File: config.mk
export PLATFORM = asap7
export DESIGN_NAME = max_accelerator
export DESIGN_NICKNAME = d
export VERILOG_FILES = /design/src/rtl/max_accelerator.sv
export SDC_FILE = /design/constraint.sdc
export NUM_CORES = 1
export LEC_CHECK = 0
export BUFFER_PORTS_ARGS = -buffer_cell BUFx4_ASAP7_75t_R
export CAP_MARGIN = 10
export CORE_MARGIN = 1
export CORE_UTILIZATION = 35
export CORNER = TC
export CTS_BUF_LIST = BUFx4_ASAP7_75t_R
export CTS_CLUSTER_SIZE = 14
export DETAILED_ROUTE_END_ITERATION = 8
export SLEW_MARGIN = 10
export SYNTH_ARGS = -nofsm -noshare
export SYNTH_HDL_FRONTEND = slang
export SYNTH_SLANG_ARGS = --single-unit
File: constraint.sdc
# times in ps, capacitances in fF
create_clock -name clk -period 1005 [get_ports clk]
set_clock_uncertainty 10 [all_clocks]
set_input_delay 150.75 -clock clk [delete_from_list [all_inputs] [get_ports clk]]
set_output_delay 150.75 -clock clk [all_outputs]
set_load 1 [all_outputs]
File: src/rtl/max_accelerator.sv
// Streaming signed-maximum reduction over dataValid-framed batches.
// The batch maximum is published on dataOut on the first idle edge after a batch.
module max_accelerator #(
    parameter int DATA_WIDTH = 32
) (
    input  logic                  clk,
    input  logic                  reset,
    input  logic [DATA_WIDTH-1:0] dataIn,
    input  logic                  dataValid,
    output logic [DATA_WIDTH-1:0] dataOut
);

    typedef enum logic [0:0] {
        IDLE  = 1'b0,
        ACCUM = 1'b1
    } state_t;

    state_t                state_r;
    state_t                state_s;
    logic [DATA_WIDTH-1:0] max_r;
    logic [DATA_WIDTH-1:0] max_s;
    logic [DATA_WIDTH-1:0] out_r;
    logic [DATA_WIDTH-1:0] out_s;
    logic                  greater_s;

    // Full-width two's-complement compare; a tie keeps the current max.
    assign greater_s = ($signed(dataIn) > $signed(max_r));

    // Next-state, running-max and result selection.
    always_comb begin
        state_s = state_r;
        max_s   = max_r;
        out_s   = out_r;
        case (state_r)
            IDLE: begin
                if (dataValid) begin
                    // First sample seeds the max so no stale value is ever compared.
                    max_s   = dataIn;
                    state_s = ACCUM;
                end else begin
                    state_s = IDLE;
                end
            end
            ACCUM: begin
                if (dataValid) begin
                    if (greater_s) begin
                        max_s = dataIn;
                    end else begin
                        max_s = max_r;
                    end
                    state_s = ACCUM;
                end else begin
                    out_s   = max_r;
                    state_s = IDLE;
                end
            end
            default: begin
                state_s = IDLE;
                max_s   = {DATA_WIDTH{1'b0}};
                out_s   = {DATA_WIDTH{1'b0}};
            end
        endcase
    end

    // State, running max and published result registers.
    always_ff @(posedge clk) begin
        if (reset) begin
            state_r <= IDLE;
            max_r   <= {DATA_WIDTH{1'b0}};
            out_r   <= {DATA_WIDTH{1'b0}};
        end else begin
            state_r <= state_s;
            max_r   <= max_s;
            out_r   <= out_s;
        end
    end

    assign dataOut = out_r;

endmodule

==> results of run 1 <==
[state kept, by name, indices dropped and copies added (netlist names)]
signal / cells
max_r: 32
dataOut: 32
state_r: 1
[final timing paths]
check | from | to | slack [ps] | cells past startpoint
worst min register to register | dataOut[16] | dataOut[16] | 66 | 2
worst max-delay path | dataIn[19] | max_r[22] | 560 | 8
worst max register to register | max_r[21] | max_r[23] | 599 | 7
worst min-delay path | dataOut[16] | dataOut[16] | 66 | 2
[kinds of logic after synthesis]
kind of cell / after synthesis / synth area share
adder cells (fa/ha/maj): 2 / 0.005063
AO/OA/AOI/OAI: 98 / 0.2827
AND/OR/NAND/NOR: 102 / 0.1812
buffers and inverters: 90 / 0.09339
flip-flops: 65 / 0.3657
XOR/XNOR: 23 / 0.07201
[synthesized netlist by cell type]
| cell | n | area share |
|---|---|---|
| INVx1 | 68 | 0.057 |
| DFFHQNx1 | 65 | 0.37 |
| NAND2x1 | 38 | 0.064 |
| OA211x2 | 38 | 0.086 |
| AND2x2 | 37 | 0.062 |
| AOI221x1 | 33 | 0.13 |
| BUFx2 | 16 | 0.023 |
| XOR2x2 | 15 | 0.046 |
| AO22x1 | 11 | 0.028 |
| OR2x2 | 9 | 0.015 |
| AND5x1 | 5 | 0.011 |
| XNOR2x2 | 5 | 0.015 |
| AND3x1 | 3 | 0.0051 |
| AND4x1 | 3 | 0.0059 |
| AO21x1 | 3 | 0.0051 |
| BUFx3 | 3 | 0.0051 |
| BUFx6f | 3 | 0.0084 |
| OA21x2 | 3 | 0.0059 |
| OA22x2 | 3 | 0.0084 |
| XOR2x1 | 3 | 0.010 |
| AOI22x1 | 2 | 0.0056 |
| MAJx2 | 2 | 0.0051 |
| NOR2x1 | 2 | 0.0034 |
| AND5x2 | 1 | 0.0056 |
| AO21x2 | 1 | 0.0020 |
| AO221x1 | 1 | 0.0028 |
| AOI21x1 | 1 | 0.0023 |
| OA221x2 | 1 | 0.0045 |
| OAI22x1 | 1 | 0.0028 |
| OR3x1 | 1 | 0.0017 |
| OR4x1 | 1 | 0.0020 |
| OR4x2 | 1 | 0.0023 |
| OR5x1 | 1 | 0.0023 |
[final cells by class]
cell class / count / area share
tap: 88 / 0.04219
clock buffer: 10 / 0.01678
timing repair buffer: 68 / 0.1136
multi-input combinational: 225 / 0.4609
inverter: 68 / 0.04890
sequential: 65 / 0.3116
clock inverter: 6 / 0.005992
[power by group through the flow]
| stage | clock (mW) | sequential (mW) | combinational, mW |
|---|---|---|---|
| final | 0.0474 | 0.0907 | 0.0440 |
| after global routing | 0.0512 | 0.0913 | 0.0465 |
| after CTS | 0.0486 | 0.0908 | 0.0444 |
| after detailed placement | 0 | 0.0938 | 0.0443 |
| after global placement | 0 | 0.0939 | 0.0438 |
| after floorplan | 0 | 0.0928 | 0.0344 |
[tightest hold or removal path: stages, from the launching register on]
cell and delay [ps]:
DFFHQNx1 50, INVx1 10, OA211x2 30
[layer usage]
layer / share of wire / GRT usage / vias to the layer above
M7: 0 / 0 / -
M3: 0.46 / 0.1172 / 147
M2: 0.40 / 0.1350 / 1875
M4: 0.082 / 0.02336 / 49
M5: 0.058 / 0.03657 / 0
M1: - / - / 1422
M6: 0 / 0 / 0
[stage by stage]
step	hold WS, ps	utilization	worst slack (ps)	power (mW)
final	65.70	0.4233	560.5	0.1821
after global routing	66.76	0.4233	560.3	0.1890
after CTS	66.08	0.4233	570.5	0.1838
after detailed placement	65.55	0.4137	507.7	0.1381
after global placement	65.51	0.4137	513.3	0.1377
after floorplan	67.56	-	584.3	0.1272
==> impl_metrics.ini, run 1 <==
[sta]
maxSlewViolCount = 0
fin_tns_setup_ps = 0
relSlewSlack = 0.3021
rsz0062_at_grt = no
fin_crit_ps = 444.5
fin_crit_sh = 0.4423
setup-violations-final = 0
fmax_ghz = 2.250
hold_violations = 0
tightest_slew_ps = 223.3

[cells_and_area]
area.sequential_um2 = 18.95
nFillCells = 699
layout_commonest_cell = BUFx4
final_nets = 472
mostFrequentLayoutCells = BUFx4 (76), INVx1 (68), DFFHQNx1 (65), NAND2x1 (38), OA211x2 (38)
drive_above_1_share = 0.4525
diodes = 0
multi_input_area_um2 = 28.04
final_cell_area_um2 = 60.83
syn2layout_area_growth_pct = 17.36
layout.cells.non_filler = 530

[critical_path]
worst_setup_path_end_kind = register
critPathMostFrequentCell = AND5x1
path_cells = BUFx4 -> XOR2x2 -> AND5x1 -> AND5x1 -> OA211x2 -> OR4x2 -> AO21x2 -> AOI221x1
cp_top_family = compound AO/OA/AOI/OAI gates
worstPathRequired_ps = 1047
slowest_delay_ps = 74
cp.arrival_ps = 487
critPathLaunchType = input port
crit_buf_inv = 1
crit_fanout = 32
critPathSlowestCell = AO21x2
worstSetupPathType = in -> reg

[placed_design]
dpl.hpwl_um = 708
post_dp_cell_area_um2 = 59.44
dp.cells = 514
gp_congestion = 0.5401
io_buffers = 66

[hold_path]
hold_path_class = reg -> reg

[global_route]
grt_pass1_vias = 3365
gr-total-overflow = 0
grt_max_degree = 65
grt.total_usage = 0.06340
grt_pass1_wl_um = 1577

[synthesis]
synthesis.nets = 415
ys_types = 33
syn-mean-instance-area_um2 = 0.1364
synthCells = 380
seq_area_frac_synth = 0.3657
synth_seq_cells = 65
ys_warn_count = 1
netlist_area_um2 = 51.83

[pwr]
power_frac_clock = 0.260
ir_drop_mv = 0.6507
p_seq_frac = 0.498
p_sw_mw = 0.05392
p_int_mw = 0.1282
swShare = 0.2960
power.density_nw_per_um2 = 2994
p_leak_nw = 49.69
share_comb_of_total_power = 0.242

[clock_tree]
cts.path.max_buffers = 2
post_cts_resized = 0
cts_inserted_buffers = 9
clock_sinks = 65
cts_root_buf = BUFx4
clk_latency_ps = 62
htree_levels = 3
cts_setup_buffers = 0
cts-hold-fix-buffers = 0
clkTransAtPathRegs_ps = 22
cts_tree = built

[route]
wirelength_um = 988
m2_length_um = 397
drcViolationCount = 0
antenna_left = 0
m3WireLength_um = 451
routed-wl-m4_um = 81
wl_per_cell_um = 1.864
viasPerCell = 6.591
drt_iter0_markers = 51
first_pass_iters = 3
vias = 3493

[floorplan]
core_um2 = 143.7
pin_count = 67
start_util = 0.3607
die_x_um = 14.17
die_h_um = 14.17
core.rowCount = 44
dieArea_um2 = 200.8

[flow_run]
drv_cap = 0

[status]
outcome = completed
Power figures use the tool's default switching activity.
==> run 2: changes to the inputs <==
Settings changed: ABC_AREA from default to 1.
Clock period 1005 ps to 370 ps, I/O delays scaled along.
==> run 2 against run 1 <==
- clock power rose to 2.8 times the previous value
- cell count rose by 28%
- non-clock buffer count rose by 8
- synthesized cell count rose by 33%
- final area rose by 19%
- synthesized area rose by 20%
- die area rose by 17%
- flip-flop and latch count did not move
- count of clock-buffer cells in the layout rose by 1
- worst hold slack got worse by 52 ps
- critical path type is now reg -> reg
- critical endpoint is now max_r[16]
- largest cell class unchanged
- largest power group unchanged
==> impl_metrics.ini, run 2 <==
[status]
outcome = completed

[cells_and_area]
final_nets = 608
final_core_util = 0.4124
nFillCells = 894
mostFrequentLayoutCells = INVx1 (88), BUFx4 (77), NAND2x1 (73), DFFHQNx1 (65), NOR2x1 (64)
layout.cells.non_filler = 676
drive_above_1_share = 0.3824
layout_commonest_cell = INVx1
diodes = 0
final_cell_area_um2 = 72.48
syn2layout_area_growth_pct = 16.36

[floorplan]
dieArea_um2 = 235.3
core.rowCount = 49
core_um2 = 175.7
start_util = 0.3544
pin_count = 67
die_x_um = 15.34
die_h_um = 15.34

[clock_tree]
clkTransAtPathRegs_ps = 22
cts_tree = built
cts.path.max_buffers = 2
post_cts_resized = 0
htree_levels = 3
cts_inserted_buffers = 9
clock_sinks = 65
cts_setup_buffers = 0
cts_root_buf = BUFx4
cts-hold-fix-buffers = 1
clk_latency_ps = 63

[critical_path]
cp.arrival_ps = 384
worstSetupPathType = reg -> reg
path_cells = XNOR2x1 -> NOR2x2 -> NAND2x2 -> INVx1 -> NAND2x1 -> NOR2x2 -> OAI21x1 -> AOI21x1 -> OAI21x1 -> BUFx3 -> NOR2x1 -> NOR2x2
crit_fanout = 12
critPathSlowestCell = DFFHQNx1
worst_setup_path_end_kind = register
cp_top_family = simple AND/OR/NAND/NOR gates
critPathMostFrequentCell = NOR2x2
crit_buf_inv = 2
critPathLaunchType = register
slowest_delay_ps = 79
worstPathRequired_ps = 411

[sta]
fin_crit_sh = 0.9265
setup-violations-final = 0
fin_tns_setup_ps = 0
fmax_ghz = 2.917
rsz0062_at_grt = no
relSlewSlack = 0.6229
setup_slack_ps = 27.21
holdWs_ps = 13.85
maxSlewViolCount = 0
tightest_slew_ps = 120.7
fin_crit_ps = 342.8
hold_violations = 0

[route]
wirelength_um = 1072
viasPerCell = 5.791
wl_per_cell_um = 1.586
vias = 3915
first_pass_iters = 4
antenna_left = 0
drcViolationCount = 0
drt_iter0_markers = 46

[pwr]
p_leak_nw = 59.52
design_power_total_mw = 0.5301
ir_drop_mv = 1.633
power.density_nw_per_um2 = 7315

[placed_design]
dpl.hpwl_um = 839.5
io_buffers = 66
place_ws_ps = 17.72
dp.cells = 659
gp_congestion = 0.5233
post_dp_cell_area_um2 = 70.99

[synthesis]
syn-mean-instance-area_um2 = 0.1233
synth_top_area_cell = DFFHQNx1
netlist_area_um2 = 62.29
ys_warn_count = 1
ys_async_sr_fraction = 0
synth_top_area_share = 0.3043
synth_most_common_cell = INVx1
synthCells = 505
synth_common_cells = INVx1 (89), NAND2x1 (73), DFFHQNx1 (65), NOR2x1 (64), OAI21x1 (47)
synth_ff_type = DFFHQNx1
seq_area_frac_synth = 0.3043
synth_seq_cells = 65
ys_types = 23
synthesis.nets = 540
synth_area_leaders = DFFHQNx1 (30%), NAND2x1 (10%), NOR2x1 (9.0%)

[global_route]
gr-total-overflow = 0
grt_pass1_wl_um = 1802
grt.total_usage = 0.06077
grt_max_degree = 59
grt_pass1_vias = 4029

[flow_run]
drv_cap = 0

[hold_path]
hold_path_class = in -> reg
[run 2: cell count changes after synthesis, moves of 32 or more]
| cell | before | now |
|---|---|---|
| NOR2x2 | 0 | 36 |
| AOI221x1 | 33 | 0 |
| NOR2x1 | 2 | 64 |
| NAND2x1 | 38 | 73 |
| AND2x2 | 37 | 5 |
| OAI21x1 | 0 | 47 |
[run 2: routing by layer]
metal | track usage | wire length (um) | vias up
M7 | 0 | 0 | -
M6 | 0 | 0 | 0
M5 | 0.02427 | 48 | 0
M4 | 0.02266 | 68 | 44
M3 | 0.1219 | 523 | 129
M2 | 0.1277 | 431 | 2067
M1 | - | - | 1675
[run 2: layout make-up]
cell class	instances	area, um^2	share of cell area
clock buffers	11	1.123	0.01549
well taps	98	2.858	0.03943
repair buffers	76	7.829	0.1080
multi-input cells	329	37.32	0.5150
clock inverters	5	0.2916	0.004023
flip-flops and latches	65	18.95	0.2615
inverters	92	4.097	0.05653
[run 2: tightest hold or removal path, stage by stage]
cell and delay [ps]:
BUFx4 24, NOR2x1 12, NOR2x1 10
[run 2: power breakdown]
part / switching, mW / total [mW] / internal (mW)
registers: 0.0157 / 0.240 / 0.224
logic: 0.0845 / 0.159 / 0.0748
clock network: 0.0746 / 0.131 / 0.0564
total: 0.175 / 0.530 / 0.355
[run 2: worst paths after layout]
kind / start / end / depth (start not counted) / slack [ps]
hold / removal: dataIn[24] / max_r[24] / 3 / 14
hold reg to reg: dataOut[30] / dataOut[30] / 2 / 66
setup / recovery: max_r[18] / max_r[16] / 12 / 27
setup reg to reg: max_r[18] / max_r[16] / 12 / 27
[run 2: logic make-up after synthesis]
family	count (synthesis)	share of synthesized area
AO/OA/AOI/OAI	98	0.1835
XOR/XNOR	41	0.1063
adder cells (fa/ha/maj)	6	0.01264
buffers and inverters	111	0.09644
flip-flops	65	0.3043
AND/OR/NAND/NOR	184	0.2968
==> run 3: changes to the inputs <==
Settings changed: PLACE_DENSITY from default to 0.66, SKIP_LAST_GASP from default to 1.
==> run 3 against run 2 <==
- maximum frequency rose by 1.8%
- worst hold slack improved by 2.1 ps
- sequential power barely moved
- via count rose by 1.4%
- core utilization did not move
- register-to-register slack improved by 6 ps
- sequential share of layout area did not move
- final area did not move
- first-iteration DRC count fell by 22%
- non-clock buffer count did not move
- largest cell class unchanged
- highest routed layer unchanged
==> impl_metrics.ini, run 3 (synthesis results as in run 2) <==
[floorplan]
core_um2 = 175.7
die_x_um = 15.34
die_h_um = 15.34
start_util = 0.3544
pin_count = 67
dieArea_um2 = 235.3
core.rowCount = 49

[critical_path]
path_cells = XNOR2x1 -> NOR2x2 -> INVx3 -> NOR2x1 -> NAND2x2 -> OAI21x1 -> INVx1 -> AOI21x1 -> OAI21x1 -> BUFx10 -> NOR2x1 -> NOR2x2
worstPathRequired_ps = 409
cp.arrival_ps = 376
slowest_delay_ps = 77
crit_buf_inv = 3
worstSetupPathType = reg -> reg
critPathLaunchType = register
critPathSlowestCell = DFFHQNx1
worst_setup_path_end_kind = register
crit_cells = 12
cp_top_family = simple AND/OR/NAND/NOR gates
crit_fanout = 22
rrSetupSlack_ps = 33
r2r_cells = 12

[sta]
fin_crit_sh = 0.9104
fin_tns_setup_ps = 0
fin_crit_ps = 336.9
fmax_ghz = 2.969
setup-violations-final = 0
hold_violations = 0
tightest_slew_ps = 104.8
rsz0062_at_grt = no
maxSlewViolCount = 0
relSlewSlack = 0.6726

[cells_and_area]
final_nets = 608
syn2layout_area_growth_pct = 16.36
diodes = 0
final_core_util = 0.4124
mostFrequentLayoutCells = INVx1 (88), BUFx4 (77), NAND2x1 (73), DFFHQNx1 (65), NOR2x1 (64)
drive_above_1_share = 0.3791
multi_input_area_um2 = 37.32
area.sequential_um2 = 18.95
nFillCells = 880
layout_commonest_cell = INVx1

[hold_path]
hold_path_class = in -> reg
hold_path_depth = 3

[clock_tree]
htree_levels = 3
clkTransAtPathRegs_ps = 21
clk_latency_ps = 63
cts_root_buf = BUFx4
clock_sinks = 65
cts_setup_buffers = 0
cts.path.max_buffers = 2
cts_tree = built
cts_inserted_buffers = 9

[global_route]
grt_pass1_vias = 3938
grt_pass1_wl_um = 1775
grt_max_degree = 38
grt.total_usage = 0.05995
gr-total-overflow = 0

[route]
wl_per_cell_um = 1.579
drcViolationCount = 0
viasPerCell = 5.900
antenna_left = 0
wirelength_um = 1063
first_pass_iters = 2
drt_iter0_markers = 36
vias = 3971

[status]
outcome = completed

[flow_run]
drv_cap = 0

[pwr]
ir_drop_mv = 1.878
power.density_nw_per_um2 = 7216
p_leak_nw = 59.81

[placed_design]
io_buffers = 66
gp_congestion = 0.5217
dpl.hpwl_um = 841.4
## run 3: cell types whose count changed in the layout (fill, tap and decap cells not counted), sizes merged
cell / before / now
INV: 97 / 94
## run 3: timing repair
action / CTS / global route
hold buffers: 1 / 0
resized for setup: 0 / 0
endpoints found under the hold margin: 1 / 0
## run 3: power by group
| group | switching, mW | internal (mW) |
|---|---|---|
| logic | 0.0844 | 0.0747 |
| clock network | 0.0689 | 0.0545 |
| registers | 0.0159 | 0.224 |
| total | 0.169 | 0.354 |
## run 3: area by class of cell
type	count	area share
clock inverters	2	0.001609
well taps	98	0.03943
clock buffers	11	0.01549
repair buffers	76	0.1104
multi-input cells	329	0.5150
flip-flops and latches	65	0.2615
inverters	92	0.05653
## run 3: final timing paths
| path | start | end |
|---|---|---|
| max | max_r[26] | max_r[22] |
| max reg2reg | max_r[26] | max_r[22] |
| min | reset | state_r |
| min reg2reg | dataOut[1] | dataOut[1] |
## run 3: layer usage
| metal | share of wire | routed length, um | track usage | vias up |
|---|---|---|---|---|
| M2 | 0.40 | 426 | 0.1278 | 2121 |
| M4 | 0.063 | 67 | 0.01959 | 46 |
| M6 | 0 | 0 | 0 | 0 |
| M7 | 0 | 0 | 0 | - |
| M1 | - | - | - | 1671 |
| M3 | 0.48 | 510 | 0.1148 | 133 |
| M5 | 0.056 | 59 | 0.03206 | 0 |
## run 3: worst reg2reg max path: stages (launching register included)
cell	delay, ps
DFFHQNx1	77
XNOR2x1	34
NOR2x2	21
INVx3	11
NOR2x1	15
NAND2x2	19
OAI21x1	16
INVx1	14
AOI21x1	12
OAI21x1	18
BUFx10	36
NOR2x1	29
NOR2x2	12
## run 3: metrics by stage
stage	instances	area (um^2)	hold WS [ps]	power (mW)	setup WS, ps
2_1_floorplan	505	62.29	42.90	0.3740	44.92
3_3_place_gp	659	71.17	65.55	0.4068	28.93
3_5_place_dp	659	71.17	65.70	0.4089	26.34
4_1_cts	673	72.48	11.33	0.5291	33.35
5_1_grt	673	72.48	10.91	0.5438	21.11
6_report	673	72.48	15.94	0.5230	33.14
